[src/rtl/core_pkg.sv]
`default_nettype none
// ============================================================================
// Module      : core_pkg
// Description : Shared core widths and constants, buffer occupancy states,
//               the fetch buffer entry type and a PC alignment helper.
// Revision    : 1.0 - initial release
// ============================================================================
package core_pkg;

  localparam int XLEN = 64;
  localparam int ILEN = 32;

  localparam logic [XLEN-1:0] PC_STEP          = 64'd4;
  localparam logic [ILEN-1:0] NOP              = 32'h0000_0013;
  localparam logic [XLEN-1:0] DEFAULT_RESET_PC = 64'h0;

  // The buffer's state is its occupancy; BUF_TWO exists only in the skid build.
  typedef enum logic [1:0] {
    BUF_EMPTY = 2'd0,
    BUF_ONE   = 2'd1,
    BUF_TWO   = 2'd2
  } buf_state_e;

  typedef struct packed {
    logic [ILEN-1:0] instr;
    logic [XLEN-1:0] pc;
  } fetch_entry_t;

  // Instructions are word aligned, so the two low bits of a target are dropped.
  function automatic logic [XLEN-1:0] align_pc(input logic [XLEN-1:0] pc);
    return pc & ~64'h3;
  endfunction

endpackage
`default_nettype wire

[src/rtl/fetch_if.sv]
`default_nettype none
// ============================================================================
// Module      : fetch_if
// Description : Fetch-stage bus: instruction-memory address/data, execute
//               redirect request, and the valid/ready handoff to decode.
//               master = fetch stage, slave = its environment.
// Revision    : 1.0 - initial release
// ============================================================================
interface fetch_if;
  import core_pkg::*;

  logic [XLEN-1:0] o_PC;
  logic [ILEN-1:0] i_Instr;
  logic            i_Redirect;
  logic [XLEN-1:0] i_Redirect_PC;
  logic            o_Valid;
  logic [ILEN-1:0] o_Instr;
  logic [XLEN-1:0] o_Instr_PC;
  logic            i_Ready;

  modport master (
    output o_PC, o_Valid, o_Instr, o_Instr_PC,
    input  i_Instr, i_Redirect, i_Redirect_PC, i_Ready
  );

  modport slave (
    input  o_PC, o_Valid, o_Instr, o_Instr_PC,
    output i_Instr, i_Redirect, i_Redirect_PC, i_Ready
  );

endinterface
`default_nettype wire

[src/rtl/fetch_buf.sv]
`default_nettype none
// ============================================================================
// Module      : fetch_buf
// Description : IF/ID buffer, 1 or 2 entries deep, with flush. Entry 0 is
//               always the head, so the head output needs no read mux.
//               The caller never enqueues into a full buffer and never
//               dequeues an empty one.
// Revision    : 1.0 - initial release
// ============================================================================
module fetch_buf
  import core_pkg::*;
#(
  parameter int DEPTH = 2
) (
  input  logic         i_Clock,
  input  logic         i_Reset_n,
  input  logic         i_Flush,
  input  logic         i_Enq,
  input  fetch_entry_t i_Enq_Data,
  input  logic         i_Deq,
  output logic [1:0]   o_Count,
  output fetch_entry_t o_Head
);

  buf_state_e state_q, state_d;

  // Occupancy register; reset and flush both empty the buffer.
  always_ff @(posedge i_Clock) begin
    if (!i_Reset_n) state_q <= BUF_EMPTY;
    else            state_q <= state_d;
  end

  // Occupancy next state: flush wins, simultaneous enq+deq holds the count.
  always_comb begin
    state_d = state_q;
    if (i_Flush) begin
      state_d = BUF_EMPTY;
    end else begin
      case ({i_Enq, i_Deq})
        2'b10:   state_d = (state_q == BUF_EMPTY) ? BUF_ONE : BUF_TWO;
        2'b01:   state_d = (state_q == BUF_TWO)   ? BUF_ONE : BUF_EMPTY;
        default: state_d = state_q;
      endcase
    end
  end

  assign o_Count = state_q;

  generate
    if (DEPTH == 2) begin : g_depth2
      fetch_entry_t ent0_q, ent1_q;

      // Two-entry shift storage: a dequeue shifts entry 1 into the head slot.
      always_ff @(posedge i_Clock) begin
        if (!i_Reset_n) begin
          ent0_q <= '0;
          ent1_q <= '0;
        end else if (!i_Flush) begin
          if (i_Deq) begin
            if (state_q == BUF_TWO) begin
              ent0_q <= ent1_q;
              if (i_Enq) ent1_q <= i_Enq_Data;
            end else if (i_Enq) begin
              ent0_q <= i_Enq_Data;
            end
          end else if (i_Enq) begin
            if (state_q == BUF_EMPTY) ent0_q <= i_Enq_Data;
            else                      ent1_q <= i_Enq_Data;
          end
        end
      end

      assign o_Head = ent0_q;
    end else begin : g_depth1
      fetch_entry_t ent0_q;

      // Single slot: every enqueue overwrites the head.
      always_ff @(posedge i_Clock) begin
        if (!i_Reset_n)             ent0_q <= '0;
        else if (!i_Flush && i_Enq) ent0_q <= i_Enq_Data;
      end

      assign o_Head = ent0_q;
    end
  endgenerate

endmodule
`default_nettype wire

[src/rtl/fetch.sv]
`default_nettype none
// ============================================================================
// Module      : fetch
// Description : Instruction-fetch stage. Owns the PC, reads a combinational
//               instruction memory, buffers {instr, pc} for decode and
//               handles execute redirects (which flush the buffer).
//               Build option FETCH_SKID_EN: 2-entry buffer whose enqueue
//               depends only on registered state (no i_Ready -> o_PC path).
//               Default build: 1-entry buffer, enqueue uses i_Ready.
// Revision    : 1.0 - initial release
// ============================================================================
module fetch
  import core_pkg::*;
#(
  parameter logic [XLEN-1:0] RESET_PC = DEFAULT_RESET_PC
) (
  input  logic     i_Clock,
  input  logic     i_Reset_n,
  fetch_if.master  bus
);

`ifdef FETCH_SKID_EN
  localparam int BUF_DEPTH = 2;
`else
  localparam int BUF_DEPTH = 1;
`endif

  logic [XLEN-1:0] pc_q, pc_d;
  logic [1:0]      count;
  logic            valid;
  logic            enq;
  logic            deq;
  fetch_entry_t    enq_data;
  fetch_entry_t    head;

  assign valid = (count != 2'd0);

  // A redirect flushes the head, so a coincident handshake is not a dequeue.
  assign deq = valid && bus.i_Ready && !bus.i_Redirect;

`ifdef FETCH_SKID_EN
  assign enq = !bus.i_Redirect && (count < 2'd2);
`else
  assign enq = !bus.i_Redirect && ((count == 2'd0) || bus.i_Ready);
`endif

  assign enq_data.instr = bus.i_Instr;
  assign enq_data.pc    = pc_q;

  // PC next state: redirect target beats sequential advance; stall holds.
  always_comb begin
    pc_d = pc_q;
    if (bus.i_Redirect) pc_d = align_pc(bus.i_Redirect_PC);
    else if (enq)       pc_d = pc_q + PC_STEP;
  end

  // PC register.
  always_ff @(posedge i_Clock) begin
    if (!i_Reset_n) pc_q <= RESET_PC;
    else            pc_q <= pc_d;
  end

  fetch_buf #(
    .DEPTH (BUF_DEPTH)
  ) u_buf (
    .i_Clock    (i_Clock),
    .i_Reset_n  (i_Reset_n),
    .i_Flush    (bus.i_Redirect),
    .i_Enq      (enq),
    .i_Enq_Data (enq_data),
    .i_Deq      (deq),
    .o_Count    (count),
    .o_Head     (head)
  );

  assign bus.o_PC       = pc_q;
  assign bus.o_Valid    = valid;
  assign bus.o_Instr    = head.instr;
  assign bus.o_Instr_PC = head.pc;

endmodule
`default_nettype wire

[src/flat_wrapper.sv]
// flat-port wrapper written by rule: the top's interface ports become plain ports
module fetch_flat import core_pkg::*;
#(
  parameter logic [XLEN-1:0] RESET_PC = DEFAULT_RESET_PC
)
  (i_Clock, i_Reset_n, bus_o_PC, bus_o_Valid, bus_o_Instr, bus_o_Instr_PC, bus_i_Instr, bus_i_Redirect, bus_i_Redirect_PC, bus_i_Ready);
  fetch_if bus_i ();
  input  logic i_Clock;
  input  logic i_Reset_n;
  output wire logic [$bits(bus_i.o_PC)-1:0] bus_o_PC;
  output wire logic [$bits(bus_i.o_Valid)-1:0] bus_o_Valid;
  output wire logic [$bits(bus_i.o_Instr)-1:0] bus_o_Instr;
  output wire logic [$bits(bus_i.o_Instr_PC)-1:0] bus_o_Instr_PC;
  input wire logic [$bits(bus_i.i_Instr)-1:0] bus_i_Instr;
  input wire logic [$bits(bus_i.i_Redirect)-1:0] bus_i_Redirect;
  input wire logic [$bits(bus_i.i_Redirect_PC)-1:0] bus_i_Redirect_PC;
  input wire logic [$bits(bus_i.i_Ready)-1:0] bus_i_Ready;
  assign bus_o_PC = bus_i.o_PC;
  assign bus_o_Valid = bus_i.o_Valid;
  assign bus_o_Instr = bus_i.o_Instr;
  assign bus_o_Instr_PC = bus_i.o_Instr_PC;
  assign bus_i.i_Instr = bus_i_Instr;
  assign bus_i.i_Redirect = bus_i_Redirect;
  assign bus_i.i_Redirect_PC = bus_i_Redirect_PC;
  assign bus_i.i_Ready = bus_i_Ready;
  fetch #(.RESET_PC(RESET_PC)) u_core (.i_Clock(i_Clock), .i_Reset_n(i_Reset_n), .bus(bus_i));
endmodule
[config.mk]
export PLATFORM = ihp-sg13g2
export DESIGN_NAME = fetch_flat
export DESIGN_NICKNAME = d
export VERILOG_FILES = /design/src/rtl/core_pkg.sv /design/src/rtl/fetch_if.sv /design/src/rtl/fetch_buf.sv /design/src/rtl/fetch.sv /design/src/flat_wrapper.sv
export SDC_FILE = /design/constraint.sdc
export NUM_CORES = 1
export LEC_CHECK = 0
export BUFFER_PORTS_ARGS = -buffer_cell sg13g2_buf_2
export CELL_PAD_IN_SITES_DETAIL_PLACEMENT = 1
export CELL_PAD_IN_SITES_GLOBAL_PLACEMENT = 1
export CORE_MARGIN = 25
export CORE_UTILIZATION = 43
export CTS_BUF_LIST = sg13g2_buf_16
export DETAILED_ROUTE_END_ITERATION = 10
export MAX_ROUTING_LAYER = Metal4
export PLACE_DENSITY_LB_ADDON = 0.1
export SLEW_MARGIN = 20
export SYNTH_ARGS = -nofsm -noshare
export SYNTH_HDL_FRONTEND = slang
export SYNTH_HIERARCHICAL = 1
export SYNTH_SLANG_ARGS = --single-unit
[constraint.sdc]
create_clock -name i_Clock -period 2.2 [get_ports i_Clock]
set_clock_uncertainty 0.2 [all_clocks]
set_input_delay 0 -clock i_Clock [delete_from_list [all_inputs] [get_ports i_Clock]]
set_output_delay 0 -clock i_Clock [all_outputs]
set_load 0.02 [all_outputs]
[ihp-sg13g2_excerpts/config.mk]
# From ihp-sg13g2/config.mk (excerpt)
# A value set with ?= is a default, which the design's own settings replace.
export DONT_USE_CELLS += \
sg13g2_lgcp_1 \
sg13g2_sighold \
sg13g2_slgcp_1 \
sg13g2_dfrbp_2
export MIN_ROUTING_LAYER    ?= Metal2
export MAX_ROUTING_LAYER    ?= Metal5
[ihp-sg13g2_excerpts/tech.lef]
# From ihp-sg13g2/lef/sg13g2_tech.lef (excerpt)
LAYER Metal1
  TYPE ROUTING ;
  DIRECTION HORIZONTAL ;
  PITCH 0.42 ;
  WIDTH 0.16 ;
END Metal1
LAYER Metal2
  TYPE ROUTING ;
  DIRECTION VERTICAL ;
  PITCH 0.48 ;
  WIDTH 0.20 ;
END Metal2
LAYER Metal3
  TYPE ROUTING ;
  DIRECTION HORIZONTAL ;
  PITCH 0.42 ;
  WIDTH 0.20 ;
END Metal3
LAYER Metal4
  TYPE ROUTING ;
  DIRECTION VERTICAL ;
  PITCH 0.48 ;
  WIDTH 0.20 ;
END Metal4
LAYER Metal5
  TYPE ROUTING ;
  DIRECTION HORIZONTAL ;
  PITCH 0.42 ;
  WIDTH 0.20 ;
END Metal5
# From ihp-sg13g2/lef/sg13g2_stdcell.lef (excerpt)
SITE CoreSite
  CLASS CORE ;
  SIZE 0.48 BY 3.78 ;
END CoreSite
[ihp-sg13g2_excerpts/setRC.tcl]
# From ihp-sg13g2/setRC.tcl (excerpt)
# Resistance in kohm and capacitance in pF, per um of wire. Final timing uses extracted values instead.
set_layer_rc -layer Metal2 -resistance 2.53519E-03 -capacitance 1.69121E-04
set_layer_rc -layer Metal3 -resistance 1.54329E-03 -capacitance 1.82832E-04
set_layer_rc -layer Metal4 -resistance 6.31424E-04 -capacitance 1.66454E-04
set_layer_rc -layer Metal5 -resistance 6.84051E-04 -capacitance 8.57431E-05
set_wire_rc -signal -resistance 2.07259E-03 -capacitance 1.73072E-04
set_wire_rc -clock -resistance 2.48603E-03 -capacitance 1.44812E-04
[ihp-sg13g2_excerpts/cells.lib]
/* Excerpt of the cell library that the flow read, with its values unchanged. Cells: for some kinds
   of gate, the type with the most instances after synthesis of run 1. It also covers part of the
   worst setup path after synthesis of run 1. Delay tables are given for some arcs of that path.
   Other cells, attributes and tables are omitted. */
/* ihp-sg13g2/lib/sg13g2_stdcell_typ_1p20V_25C.lib */
library (sg13g2_stdcell_typ_1p20V_25C) {
  delay_model : table_lookup;
  capacitive_load_unit (1,pf);
  leakage_power_unit : "1pW";
  time_unit : "1ns";
  voltage_unit : "1V";
  input_threshold_pct_fall : 50;
  input_threshold_pct_rise : 50;
  nom_temperature : 25;
  nom_voltage : 1.2;
  output_threshold_pct_fall : 50;
  output_threshold_pct_rise : 50;
  slew_lower_threshold_pct_fall : 20;
  slew_lower_threshold_pct_rise : 20;
  slew_upper_threshold_pct_fall : 80;
  slew_upper_threshold_pct_rise : 80;
  operating_conditions (sg13g2_stdcell_typ_1p20V_25C) {
    process : 1;
    temperature : 25;
    voltage : 1.2;
  }
  lu_table_template (TIMING_DELAY_7x7ds1) {
    variable_1 : input_net_transition;
    variable_2 : total_output_net_capacitance;
  }
  cell (sg13g2_and2_1) {
    area : 9.072;
    cell_leakage_power : 137.61;
    pin (X) {
      direction : "output";
      function : "(A*B)";
      max_capacitance : 0.3;
    }
    pin (A) {
      direction : "input";
      capacitance : 0.00254256;
      rise_capacitance : 0.00254437;
      fall_capacitance : 0.00254074;
    }
    pin (B) {
      direction : "input";
      capacitance : 0.00253612;
      rise_capacitance : 0.0025895;
      fall_capacitance : 0.00248274;
    }
  }
  cell (sg13g2_buf_4) {
    area : 14.5152;
    pin (X) {
      direction : "output";
      function : "A";
      max_capacitance : 1.2;
      timing () {
        related_pin : "A";
        timing_sense : positive_unate;
        timing_type : combinational;
        cell_fall (TIMING_DELAY_7x7ds1) {
          index_1 ("0.0186, 0.0966, 0.174, 0.3294, 0.6408, 1.263, 2.5074");
          index_2 ("0.001, 0.0936, 0.156, 0.2592, 0.432, 0.72, 1.2");
          values ( \
            "0.0624446, 0.126646, 0.162059, 0.219971, 0.3164, 0.47678, 0.744084", \
            "0.0998451, 0.165055, 0.200625, 0.258456, 0.354944, 0.515315, 0.782426", \
            "0.124525, 0.191821, 0.227359, 0.285247, 0.381483, 0.541902, 0.809068", \
            "0.159644, 0.231784, 0.267445, 0.325087, 0.421314, 0.581694, 0.848629", \
            "0.206049, 0.287523, 0.324136, 0.381138, 0.476863, 0.636349, 0.903047", \
            "0.260422, 0.356317, 0.393672, 0.451581, 0.546171, 0.704788, 0.970741", \
            "0.316414, 0.433542, 0.476436, 0.536923, 0.632485, 0.792146, 1.05667" \
          );
        }
      }
    }
    pin (A) {
      direction : "input";
      capacitance : 0.00370215;
      rise_capacitance : 0.0038592;
      fall_capacitance : 0.00354511;
    }
  }
  cell (sg13g2_dfrbpq_1) {
    area : 48.9888;
    cell_leakage_power : 510.516;
    pin (Q) {
      direction : "output";
      function : "IQ";
      max_capacitance : 0.3;
      timing () {
        related_pin : "CLK";
        timing_sense : non_unate;
        timing_type : rising_edge;
        cell_rise (TIMING_DELAY_7x7ds1) {
          index_1 ("0.0186, 0.0966, 0.174, 0.3294, 0.6408, 1.263, 2.5074");
          index_2 ("0.001, 0.0234, 0.039, 0.0648, 0.108, 0.18, 0.3");
          values ( \
            "0.156312, 0.221556, 0.264872, 0.336742, 0.456284, 0.655461, 0.98727", \
            "0.193883, 0.259702, 0.303134, 0.374646, 0.494267, 0.693571, 1.02603", \
            "0.219552, 0.28525, 0.328671, 0.400172, 0.519756, 0.718981, 1.05283", \
            "0.258003, 0.323679, 0.367198, 0.438686, 0.558207, 0.75734, 1.0894", \
            "0.313349, 0.378983, 0.422406, 0.494019, 0.613563, 0.812697, 1.14462", \
            "0.389671, 0.455303, 0.498808, 0.570266, 0.689911, 0.889149, 1.22102", \
            "0.492522, 0.55849, 0.601935, 0.673454, 0.793027, 0.992345, 1.32417" \
          );
        }
      }
    }
    pin (CLK) {
      direction : "input";
      capacitance : 0.00276968;
      rise_capacitance : 0.00296935;
      fall_capacitance : 0.00253673;
    }
    pin (D) {
      direction : "input";
      capacitance : 0.00141962;
      rise_capacitance : 0.00140953;
      fall_capacitance : 0.00142972;
    }
    pin (RESET_B) {
      direction : "input";
      capacitance : 0.00508666;
      rise_capacitance : 0.00509659;
      fall_capacitance : 0.00507838;
    }
    ff (IQ,IQN) {
      clear : "RESET_B'";
      clocked_on : "CLK";
      next_state : "D";
    }
  }
  cell (sg13g2_mux2_1) {
    area : 18.144;
    cell_leakage_power : 246.339;
    pin (X) {
      direction : "output";
      function : "(!S*A0)+(S*A1)";
      max_capacitance : 0.3;
    }
    pin (A0) {
      direction : "input";
      capacitance : 0.00278055;
      rise_capacitance : 0.00282301;
      fall_capacitance : 0.00273808;
    }
    pin (A1) {
      direction : "input";
      capacitance : 0.00288461;
      rise_capacitance : 0.0029269;
      fall_capacitance : 0.00284232;
    }
    pin (S) {
      direction : "input";
      capacitance : 0.00505031;
      rise_capacitance : 0.00509659;
      fall_capacitance : 0.00500403;
    }
  }
  cell (sg13g2_nor3_1) {
    area : 9.072;
    pin (Y) {
      direction : "output";
      function : "!(A+B+C)";
      max_capacitance : 0.3;
      timing () {
        related_pin : "B";
        timing_sense : negative_unate;
        timing_type : combinational;
        cell_rise (TIMING_DELAY_7x7ds1) {
          index_1 ("0.0186, 0.0966, 0.174, 0.3294, 0.6408, 1.263, 2.5074");
          index_2 ("0.001, 0.0234, 0.039, 0.0648, 0.108, 0.18, 0.3");
          values ( \
            "0.0713288, 0.270165, 0.406929, 0.632144, 1.00944, 1.63824, 2.68612", \
            "0.0964829, 0.298894, 0.436026, 0.66196, 1.03993, 1.66866, 2.71678", \
            "0.112423, 0.325133, 0.462346, 0.688677, 1.06671, 1.69619, 2.74478", \
            "0.133441, 0.375226, 0.51581, 0.743072, 1.12124, 1.75103, 2.80035", \
            "0.161297, 0.45986, 0.614888, 0.851935, 1.23404, 1.86441, 2.91316", \
            "0.203621, 0.587076, 0.772111, 1.03961, 1.44614, 2.08793, 3.13766", \
            "0.268895, 0.768212, 1.00489, 1.33168, 1.80298, 2.50073, 3.58586" \
          );
        }
      }
    }
    pin (A) {
      direction : "input";
      capacitance : 0.00301098;
      rise_capacitance : 0.00297013;
      fall_capacitance : 0.00305182;
    }
    pin (B) {
      direction : "input";
      capacitance : 0.00302226;
      rise_capacitance : 0.00301265;
      fall_capacitance : 0.00303188;
    }
    pin (C) {
      direction : "input";
      capacitance : 0.00289876;
      rise_capacitance : 0.00297618;
      fall_capacitance : 0.00282134;
    }
  }
}
# == After elaboration in Yosys (flattened, before gate mapping) ==
# Index checks and enable logic that the tools add are counted.
# classes
mux,5
n_bitwise,1
eq_ne,3
add_sub_neg,1
reduce_logical,11
# ops
operator,n
64-bit 2-to-1 mux,2
"64-bit by 3-bit adder with 64-bit output, second input constant",1
2-bit nonzero test,3
"2-bit == test, second input constant",2
1-bit logical AND,4
2-bit case mux with 2 select lines,1
"2-bit by 1-bit == test with 1-bit output, second input constant",1
2-bit logical NOT,1
2-bit 2-to-1 mux,1
2-bit OR reduction,1
1-bit logical NOT,1
1-bit logical OR,1
1-bit 2-to-1 mux,1
1-bit NOT,1
# totals
inputBits,100
out_inout_bits,161
reg_bits,162

# == Logic depth before layout (Yosys ltp) ==
# Gate-level depths: netlist of run 1.
# logic_depth
ltp_word,5
depth_mapped,9

# == Cells and area by module ==
# Netlist of run 1, hierarchy kept.
# by_module_without_submodules
mod,seq_area_each_um2,area_per_inst_um2,instances,cells_each
fetch_buf,4800.9,8014.2,1,325
fetch,3037.3,7092.3,1,469

# == Least setup slack after synthesis of run 1 ==
# Ideal clock, no wire load.
# synth_timing
path_type,register to register
startpoint,register u_core.pc_q[4] (netlist: u_core/bus.o_PC[4])
endpoint,register u_core.pc_q[37] (netlist: u_core/bus.o_PC[37])
t_arrival_ns,1.405
required_time_ns,1.872
path_slack_ns,0.466
setup_time_ns,0.128
path_stages_with_launch,10
path_cell_list,dfrbpq_1 -> buf_8 -> nand4_1 -> or3_1 -> or4_1 -> buf_4 -> buf_4 -> nor3_1 -> xnor2_1 -> a21oi_1
# synth_via
elab_chain_len,3
# synth_rtl
item,line_no,text
"start, declared",fetch.sv:28,"logic [XLEN-1:0] pc_q, pc_d;"
"start signal, assigned",fetch.sv:60,else pc_q <= pc_d;
64-bit by 3-bit adder with 64-bit output,fetch.sv:54,else if (enq) pc_d = pc_q + PC_STEP;
64-bit 2-to-1 mux,fetch.sv:54,
64-bit 2-to-1 mux,fetch.sv:53,if (bus.i_Redirect) pc_d = align_pc(bus.i_Redirect_PC);
# Every way passes these cells. The select of a mux whose other input is x is not followed.
# A chain may end at the register's enable or synchronous reset.

# == Worst setup path in the final report of run 1 ==
# layout_timing
startpoint,register u_core.u_buf.state_q[0] (netlist: u_core/u_buf/o_Count[0])
endpoint,register u_core.u_buf.state_q[1] (netlist: u_core/u_buf/o_Count[1])
# layout_via
elab_chain_len,5
# layout_rtl
item,line_no,text
"start, declared",fetch_buf.sv:25,"buf_state_e state_q, state_d;"
"start signal, assigned",fetch_buf.sv:30,else state_q <= state_d;
2-bit logical NOT *,fetch.sv:44,assign enq = !bus.i_Redirect && ((count == 2'd0) || bus.i_Ready);
1-bit logical OR *,fetch.sv:44,
1-bit logical AND *,fetch.sv:44,
via u_core.enq,fetch.sv:31,logic enq;
2-bit by 1-bit == test with 1-bit output / 2-bit == test (equally long branches),fetch_buf.sv:39,"case ({i_Enq, i_Deq})"
2-bit case mux with 2 select lines / 2-bit nonzero test (equally long branches),n/a,
# The timed path passes the listed nets; every way through them passes the cells marked *.

# == Use of the excerpt's cells after synthesis of run 1 ==
# synth_cell_usage
lib_cell,n,area_um2
dfrbpq_1,160,7838.2
and2_1,105,952.6
mux2_1,91,1651.1
nor3_1,19,172.4
buf_4,5,72.6
types not in the excerpt (31),414,4419.6
total,794,15106.4

# == Cell delays on the worst setup path before layout of run 1 ==
# Ideal clock, no wire load.
# synth_launch
path_type,register to register
launch_clk_at_ns,0.0000
# synth_arcs
lib_cell,arc,edges,input_slew_ns,load_pF,arc_delay_ns
dfrbpq_1,CLK -> Q,rise -> rise,0.0000,0.0316,0.2353
buf_8,A -> X,rise -> rise,0.1361,0.0197,0.1138
nand4_1,A -> Y,rise -> fall,0.0289,0.0117,0.1467
or3_1,A -> X,fall -> fall,0.1750,0.0134,0.2211
or4_1,B -> X,fall -> fall,0.0662,0.0036,0.2074
buf_4,A -> X,fall -> fall,0.0443,0.0183,0.0868
buf_4,A -> X,fall -> fall,0.0298,0.0439,0.0976
nor3_1,B -> Y,fall -> rise,0.0478,0.0051,0.1175
xnor2_1,B -> Y,rise -> rise,0.1211,0.0031,0.1135
a21oi_1,A2 -> Y,rise -> fall,0.0727,0.0014,0.0656
# synth_capture
t_arrival_ns,1.4054
required_time_ns,1.8716
path_slack_ns,0.4663

==> flow_summary.toml, run 1 <==
[sta]
fmax_ghz = 0.4812
holdWs_ps = 80.43
setup_slack_ps = 121.8
min_period_over_period_pct = 94.47
rsz0062_at_grt = "false"
worstMarginPinSlew_ps = 425.5
fin_tns_setup_ps = 0
drv_slew = 0
final-setup-viol-count = 0
drv_fanout = 1
max-slew-margin-rel_pct = 83.03
period_needed_ps = 2078
timing_hold_violations_final = 0

[grt]
grt_antenna_before_repair = 0
grt_overflow = 0
grt_pass1_vias = 8317
grt_max_degree = 17
track_usage_pct = 13.93
grt_pass1_wl_um = 63810

[layout]
syn_to_final_growth_pct = 50.38
drive_gt1_share_pct = 23.65
fillers = 2142
finalNonFillerCells = 1412
multi_input_area_sq_um = 6407
finalNetCount = 1514
antennaDiodeCount = 0
seqCellArea_sq_um = 7838

[route]
ant_nets = 0
drcViolationCount = 0
wl_metal4_um = 783
wl_metal3_um = 17710
num_vias = 7604
via_per_inst = 5.385
wl_per_cell_um = 30.67
first_pass_iters = 4
wl_metal2_um = 24810
drt_first_iter_violations = 390
drt-total-wl_um = 43310

[die]
pin_count = 261
die_h_um = 237.4
coreArea_sq_um = 34580
start_util_pct = 43.68
die_area_sq_um = 56380
rows = 49
die_w_um = 237.4
n_tap_cell = 0

[place]
numPortBuffers = 256
gp_congestion = 0.6862
dp_hpwl_um = 31120
dp.cells = 1237
dpl_worst_slack_ps = 189.7

[logic_synthesis]
synth_commonest_cells = "dfrbpq_1 (160), and2_1 (105), mux2_1 (91)"
ys_ff_latch = 160
yosysSeqAreaShare_pct = 51.89
yosysMostFrequentCell = "dfrbpq_1"
synth_top_cell_by_area = "dfrbpq_1"
syn_area_sq_um = 15110
yosys_warnings = 5
synthFlopType = "dfrbpq_1"
synthTopCellsByArea = "dfrbpq_1 (52%), mux2_1 (11%), and2_1 (6.3%), xnor2_1 (3.7%), a21oi_1 (3.5%)"
synth_cell_types = 36
avgSynthCellArea_sq_um = 19.03
synth_cells = 794
synth_top_area_share_pct = 51.89

[cts]
clk_latency_ps = 290
cts_num_sinks = 160
ctsLongestPathBuffers = 3
clkTransAtPathRegs_ps = 20
cts_root_buf = "buf_16"
cts_tree = "built"
cts_made_buffers = 49
cts_htree_levels = 5

[worst_setup_path]
critPathMostFrequentCell = "nor2_1"
path_max_fanout = 6
crit_arrival_ps = 2040
worst_path_max_delay_cell = "dlygate4sd3_1"
slowest_delay_ps = 400
setup.worst_path.class = "flop to flop"
cp-end-kind = "flop"
critical_path_required_ps = 2160
cp_cell_sequence = "nor2_1 > nor2_1 > nor2_1 > nor2b_1 > dlygate4sd3_1 > a22oi_1 > dlygate4sd3_1 > nor2_1"
critPathLaunchType = "flop"

[outcome]
violations = "fanout limit"
status = "finished with violations"

[power]
internal_power_w = 0.007735
p_sw_w = 0.001655
sw_frac_of_total_pct = 17.62
leakagePower_nw = 790.4
comb_power_share_pct = 8.3
vdd_drop_max_mv = 7.429
seqPwrFrac_pct = 44.8
power_density_nw_per_um2 = 413.3
clkPwrFrac_pct = 46.9

[worst_hold_path]
min_path_type = "input pin to flop"

[job]
drv_cap = 0
==> power groups by stage <==
stage	registers [W]	clock network, W	logic, W
after detailed placement	0.00423	0	0.000611
final	0.00421	0.00441	0.000775
after floorplan	0.00427	0	0.000327
after CTS	0.00421	0.00444	0.000761
after global routing	0.00422	0.00459	0.000840
after global placement	0.00423	0	0.000601
==> per-layer routing <==
| metal | global-route usage [%] | up-vias | share of wire [%] |
|---|---|---|---|
| Metal5 | - | - | 0 |
| Metal2 | 26.39 | 3549 | 57 |
| Metal4 | 0.1954 | 0 | 1.8 |
| Metal1 | - | 3946 | - |
| Metal3 | 14.93 | 109 | 41 |
==> per-stage QoR <==
step | total power (W) | util (%) | cell area, sq um
after floorplan | 0.004602 | - | 16280
after global placement | 0.004830 | 53.35 | 18450
after detailed placement | 0.004844 | 53.35 | 18450
after CTS | 0.009404 | 65.63 | 22700
after global routing | 0.009649 | 65.69 | 22720
final | 0.009390 | 65.69 | 22720
==> sequential cells by signal (all words and copies together) (netlist names) <==
signal                flops
u_core/u_buf/o_Count      2
u_core/u_buf/o_Head      96
u_core/bus.o_PC          62
==> cells by family after synthesis <==
logic type	count (synthesis)	share of synthesized area [%]
AO/OA/AOI/OAI	129	7.925
other	3	0.1441
flip-flops	160	51.89
multiplexers	97	11.72
AND/OR/NAND/NOR	278	17.56
buffers and inverters	73	5.573
XOR/XNOR	54	5.189
==> critical path: cells and delay by family, from the launching register on <==
| kind | cells | cell delay (ps) |
|---|---|---|
| and+or+nand+nor | 5 | 710 |
| DFF | 1 | 200 |
| buffers and inverters | 2 | 790 |
| AOI/OAI and AO/OA | 1 | 70 |
==> placed cells by master (no fill, tap or decap), types with 4 or more instances in the layout <==
cell / n
mux2_2: 6
and4_1: 5
buf_2: 263
xor2_1: 15
nand4_1: 24
buf_16: 49
nor2_1: 21
inv_1: 18
and2_1: 105
nor4_1: 8
dfrbpq_1: 160
nand3_1: 18
xnor2_1: 39
tielo: 4
nand2b_1: 14
buf_1: 75
and3_1: 5
dlygate4sd3_1: 124
nor3_2: 9
a22oi_1: 7
o21ai_1: 59
nor3_1: 19
a21oi_1: 59
nand2_1: 33
a21o_1: 4
tiehi: 160
nor2b_1: 7
mux2_1: 91
==> worst paths after layout <==
check / from / to / slack (ps) / cells after the start
worst max register to register: u_core/u_buf/o_Count[0] / u_core/u_buf/o_Count[1] / 120 / 8
worst min-delay path: bus_i_Redirect_PC[56] / u_core/bus.o_PC[56] / 80 / 4
worst min register to register: u_core/u_buf/o_Count[0] / u_core/u_buf/o_Count[0] / 130 / 2
worst max-delay path: u_core/u_buf/o_Count[0] / u_core/u_buf/o_Count[1] / 120 / 8
==> what timing repair did <==
action                     in CTS  in global routing
hold buffers                  124                  0
hold endpoints to repair      100                  0
setup endpoints to repair       0                  7
gates resized for setup         0                  3
setup buffers                   0                  2
==> layout make-up <==
class / instances / share of cell area (%)
Clock buffer: 49 / 9.784
Inverter: 19 / 0.4632
Multi-Input combinational cell: 558 / 28.20
Sequential cell: 160 / 34.50
Tie cell: 164 / 5.239
Timing Repair Buffer: 462 / 21.81
(Power assumes the default switching activity.)
==> inputs of run 2 (changes only) <==
MAX_ROUTING_LAYER = not set   (was Metal4)
RECOVER_POWER = 50   (was not set)
==> run 2 against run 1 <==
Against the previous run: sequential power about the same; wire length fell by 0.55%; the flow still finishes with violations (fanout limit); register-to-register slack is essentially flat; critical path type unchanged; fmax shrank 0.54%.
==> flow_summary.toml, run 2 (synthesized netlist as in run 1, its figures left out) <==
[cts]
cts_htree_levels = 5
cts_made_buffers = 49
clk_latency_ps = 300
cts_num_sinks = 160
ctsLongestPathBuffers = 3
cts_root_buf = "buf_16"
clkTransAtPathRegs_ps = 20
cts_tree = "built"

[worst_setup_path]
crit_arrival_ps = 2050
r2r_start = "u_core/bus.o_PC[4]"
ff2ff_path_depth = 7
path_max_fanout = 8
r2r-end = "u_core/bus.o_PC[17]"
crit_start = "u_core/bus.o_PC[4]"
crit_end = "u_core/bus.o_PC[17]"
cp-end-kind = "flop"
critPathLaunchType = "flop"
critical_path_required_ps = 2160
setup.worst_path.class = "flop to flop"
rrSetupSlack_ps = 110

[layout]
layout_commonest_cell = "buf_1"
layout_common_cells = "buf_1 (234), dfrbpq_1 (160), tiehi (160), dlygate4sd3_1 (124), and2_1 (105)"
largest_reg_flops = 96
syn_to_final_growth_pct = 48.47
antennaDiodeCount = 0
multi_input_area_sq_um = 6407
finalNetCount = 1514
seqCellArea_sq_um = 7838
fillers = 2215
drive_gt1_share_pct = 12.39
fin_util_pct = 64.85

[power]
leakagePower_nw = 790.0
vdd_drop_max_mv = 7.874
power_density_nw_per_um2 = 417.6

[die]
n_tap_cell = 0
die_w_um = 237.4
coreArea_sq_um = 34580
pin_count = 261
die_h_um = 237.4
rows = 49
start_util_pct = 43.68
die_area_sq_um = 56380

[route]
first_pass_iters = 4
drt-total-wl_um = 43070
num_vias = 7609
ant_nets = 0
drcViolationCount = 0
wl_per_cell_um = 30.50
drt_first_iter_violations = 413
via_per_inst = 5.389

[sta]
timing_hold_violations_final = 0
min_period_over_period_pct = 94.98
period_needed_ps = 2089
max-slew-margin-rel_pct = 82.98
drv_slew = 0
fmax_ghz = 0.4786
rsz0062_at_grt = "false"
final-setup-viol-count = 0
worstMarginPinSlew_ps = 426.7
fin_tns_setup_ps = 0
drv_fanout = 1

[grt]
track_usage_pct = 10.06
grt_max_degree = 17
grt_overflow = 0
grt_pass1_wl_um = 63550
grt_antenna_before_repair = 0
grt_pass1_vias = 8260

[worst_hold_path]
min_path_type = "input pin to flop"

[place]
numPortBuffers = 256
gp_congestion = 0.5489
dp_hpwl_um = 31120

[outcome]
status = "finished with violations"
violations = "fanout limit"

[job]
drv_cap = 0
-- run 2: cell count changes in the layout (fill, tap and decap cells not counted) --
cell   previous run  this run
buf_1            75       234
buf_2           263       104
-- run 2: stage by stage --
stage	hold WS [ps]	instance area (sq um)	total power, W	worst slack (ps)	instances
global placement	-19.73	18450	0.004830	229.6	1237
global route	35.03	22430	0.009620	3.117	1412
detailed placement	-15.73	18450	0.004844	189.7	1237
CTS	52.83	22700	0.009404	26.57	1410
floorplan	-90.15	16280	0.004602	466.3	955
finish	79.14	22430	0.009365	110.5	1412
-- run 2: power breakdown --
part,total [W],switching (W),internal [W]
sequential,0.00421,0.000100,0.00411
combinational,0.000748,0.000369,0.000379
clock,0.00441,0.00119,0.00322
-- run 2: what timing repair did --
| item | in CTS | in global routing |
|---|---|---|
| gates resized for setup | 0 | 3 |
| setup endpoints to repair | 0 | 7 |
| hold buffers | 124 | 0 |
| hold endpoints to repair | 100 | 0 |
| setup buffers | 0 | 2 |
-- run 2: layout make-up --
class                      instances  share of cell area (%)
sequential                       160                   34.95
inverter                          19                  0.4692
tie                              164                   5.307
clock buffer                      49                   9.909
multi-input combinational        558                   28.56
timing repair buffer             462                   20.81
-- run 2: worst min path at each step --
stage	start	to	slack [ps]	cells after the start
floorplan	bus_i_Redirect_PC[10]	u_core/bus.o_PC[10]	-90	2
global placement	bus_i_Redirect_PC[20]	u_core/bus.o_PC[20]	-20	3
detailed placement	bus_i_Redirect_PC[8]	u_core/bus.o_PC[8]	-20	3
CTS	bus_i_Redirect_PC[15]	u_core/bus.o_PC[15]	50	4
global route	bus_i_Redirect_PC[56]	u_core/bus.o_PC[56]	40	4
finish	bus_i_Redirect_PC[56]	u_core/bus.o_PC[56]	80	4
-- run 2: layer usage --
| metal | wire (um) | part of all wire (%) | vias to the layer above | track usage [%] |
|---|---|---|---|---|
| Metal5 | 0 | 0 | - | 0 |
| Metal4 | 889 | 2.1 | 0 | 0.2111 |
| Metal3 | 17780 | 41 | 119 | 14.91 |
| Metal2 | 24400 | 57 | 3550 | 26.39 |
| Metal1 | - | - | 3940 | - |
-- run 2: critical path, cell delays in order, from the launching register on --
cell           delay (ps)
dfrbpq_1              270
nand4_1               250
or3_1                 250
nor2_1                180
nand4_1               210
a21oi_1               140
nor2_1                 80
dlygate4sd3_1         380
==> inputs of run 3 (changes only) <==
REMOVE_ABC_BUFFERS = 1   (was not set)
==> run 3 against run 2 <==
Against the previous run: register-to-register slack better by 60 ps; via count decreased by 1.4%; largest power group unchanged; sequential share of layout area is essentially flat; critical endpoint is now u_core/u_buf/o_Count[1]; first-iteration DRC count down 20%; the run still ends with fanout limit unresolved; worst hold slack lost 2.6 ps.
==> flow_summary.toml, run 3 (synthesized netlist as in run 1, its figures left out) <==
[grt]
grt_antenna_before_repair = 0
grt_overflow = 0
grt_pass1_vias = 8254
grt_pass1_wl_um = 64140
track_usage_pct = 10.09
grt_max_degree = 17

[sta]
final-setup-viol-count = 0
drv_fanout = 1
drv_slew = 0
holdWs_ps = 76.55
period_needed_ps = 2049
min_period_over_period_pct = 93.15
fmax_ghz = 0.4880
fin_tns_setup_ps = 0
rsz0062_at_grt = "false"
worstMarginPinSlew_ps = 469.5
max-slew-margin-rel_pct = 81.27
timing_hold_violations_final = 0

[layout]
finalNonFillerCells = 1410
drive_gt1_share_pct = 12.70
layout_common_cells = "buf_1 (231), dfrbpq_1 (160), tiehi (160), dlygate4sd3_1 (119), buf_2 (107)"
fin_area_sq_um = 22410
seqCellArea_sq_um = 7838
largest_reg_flops = 96
antennaDiodeCount = 0
fin_util_pct = 64.80
syn_to_final_growth_pct = 48.35
multi_input_area_sq_um = 6405
layout_commonest_cell = "buf_1"
fillers = 2181
finalNetCount = 1512

[route]
ant_nets = 0
drt-total-wl_um = 43070
wl_metal3_um = 17650
via_per_inst = 5.319
drt_first_iter_violations = 332
wl_metal2_um = 24810
drcViolationCount = 0
num_vias = 7500
first_pass_iters = 4
wl_per_cell_um = 30.55
wl_metal4_um = 608

[worst_setup_path]
path_max_fanout = 6
crit_arrival_ps = 2010
critical_path_required_ps = 2160
r2r_start = "u_core/u_buf/o_Count[0]"
setup.worst_path.class = "input pin to flop"
critPathLaunchType = "input pin"
crit_start = "bus_i_Redirect"
cp-end-kind = "flop"

[power]
vdd_drop_max_mv = 8.021
power_density_nw_per_um2 = 417.9
leakagePower_nw = 794.6

[die]
coreArea_sq_um = 34580
die_h_um = 237.4
start_util_pct = 43.68
rows = 49
die_area_sq_um = 56380
die_w_um = 237.4
pin_count = 261
n_tap_cell = 0

[place]
numPortBuffers = 256
dp_hpwl_um = 31370
dpl_cell_area_sq_um = 18510
dp.cells = 1239
gp_congestion = 0.5496

[cts]
clkTransAtPathRegs_ps = 20
cts_tree = "built"
cts_num_sinks = 160
clk_latency_ps = 300
cts_root_buf = "buf_16"
ctsLongestPathBuffers = 3
cts_made_buffers = 49
cts_htree_levels = 5

[outcome]
status = "finished with violations"
violations = "fanout limit"

[job]
drv_cap = 0

[worst_hold_path]
hold_start = "bus_i_Redirect_PC[25]"
min_path_type = "input pin to flop"
-- run 3: timing repair --
item	in CTS	in global routing
setup endpoints to repair	0	4
endpoints found under the hold margin	109	0
setup buffers	0	3
resized for setup	0	1
hold buffers	119	0
-- run 3: stage by stage --
step,worst slack (ps),power (W)
3_3_place_gp,269.3,0.004835
5_1_grt,13.51,0.009616
3_5_place_dp,202.6,0.004851
6_report,150.7,0.009365
4_1_cts,131.5,0.009403
2_1_floorplan,-824.9,0.004563
-- run 3: layout make-up --
cell class                      count  share of cell area [%]
Clock buffer                       49                   9.917
Sequential cell                   160                   34.97
Timing Repair Buffer              460                   20.76
Tie cell                          164                   5.311
Multi-Input combinational cell    558                   28.58
Inverter                           19                  0.4615
-- run 3: path summary, 6_finish.rpt --
check / end / slack, ps / cells past startpoint
setup / recovery: u_core/u_buf/o_Count[1] / 150 / 10
hold / removal: u_core/bus.o_PC[25] / 80 / 4
setup reg to reg: u_core/u_buf/o_Count[1] / 170 / 8
hold reg to reg: u_core/u_buf/o_Count[0] / 120 / 2
-- run 3: critical path, stage by stage --
cell           delay [ps]
dlygate4sd3_1         360
buf_2                 110
buf_1                 140
buf_1                 160
nor3_1                260
nor2b_1                80
dlygate4sd3_1         400
a22oi_1                80
dlygate4sd3_1         390
nor2_1                 40
-- run 3: report_power, final --
group          total [W]  internal, W  switching, W
Clock            0.00441      0.00322       0.00119
Combinational   0.000749     0.000378      0.000371
Sequential       0.00420      0.00411     0.0000954
Total            0.00937      0.00771       0.00166
-- run 3: metal layers --
metal	part of all wire (%)	track usage (%)
Metal4	1.4	0.1329
Metal5	0	0
Metal2	58	26.78
Metal3	41	14.76
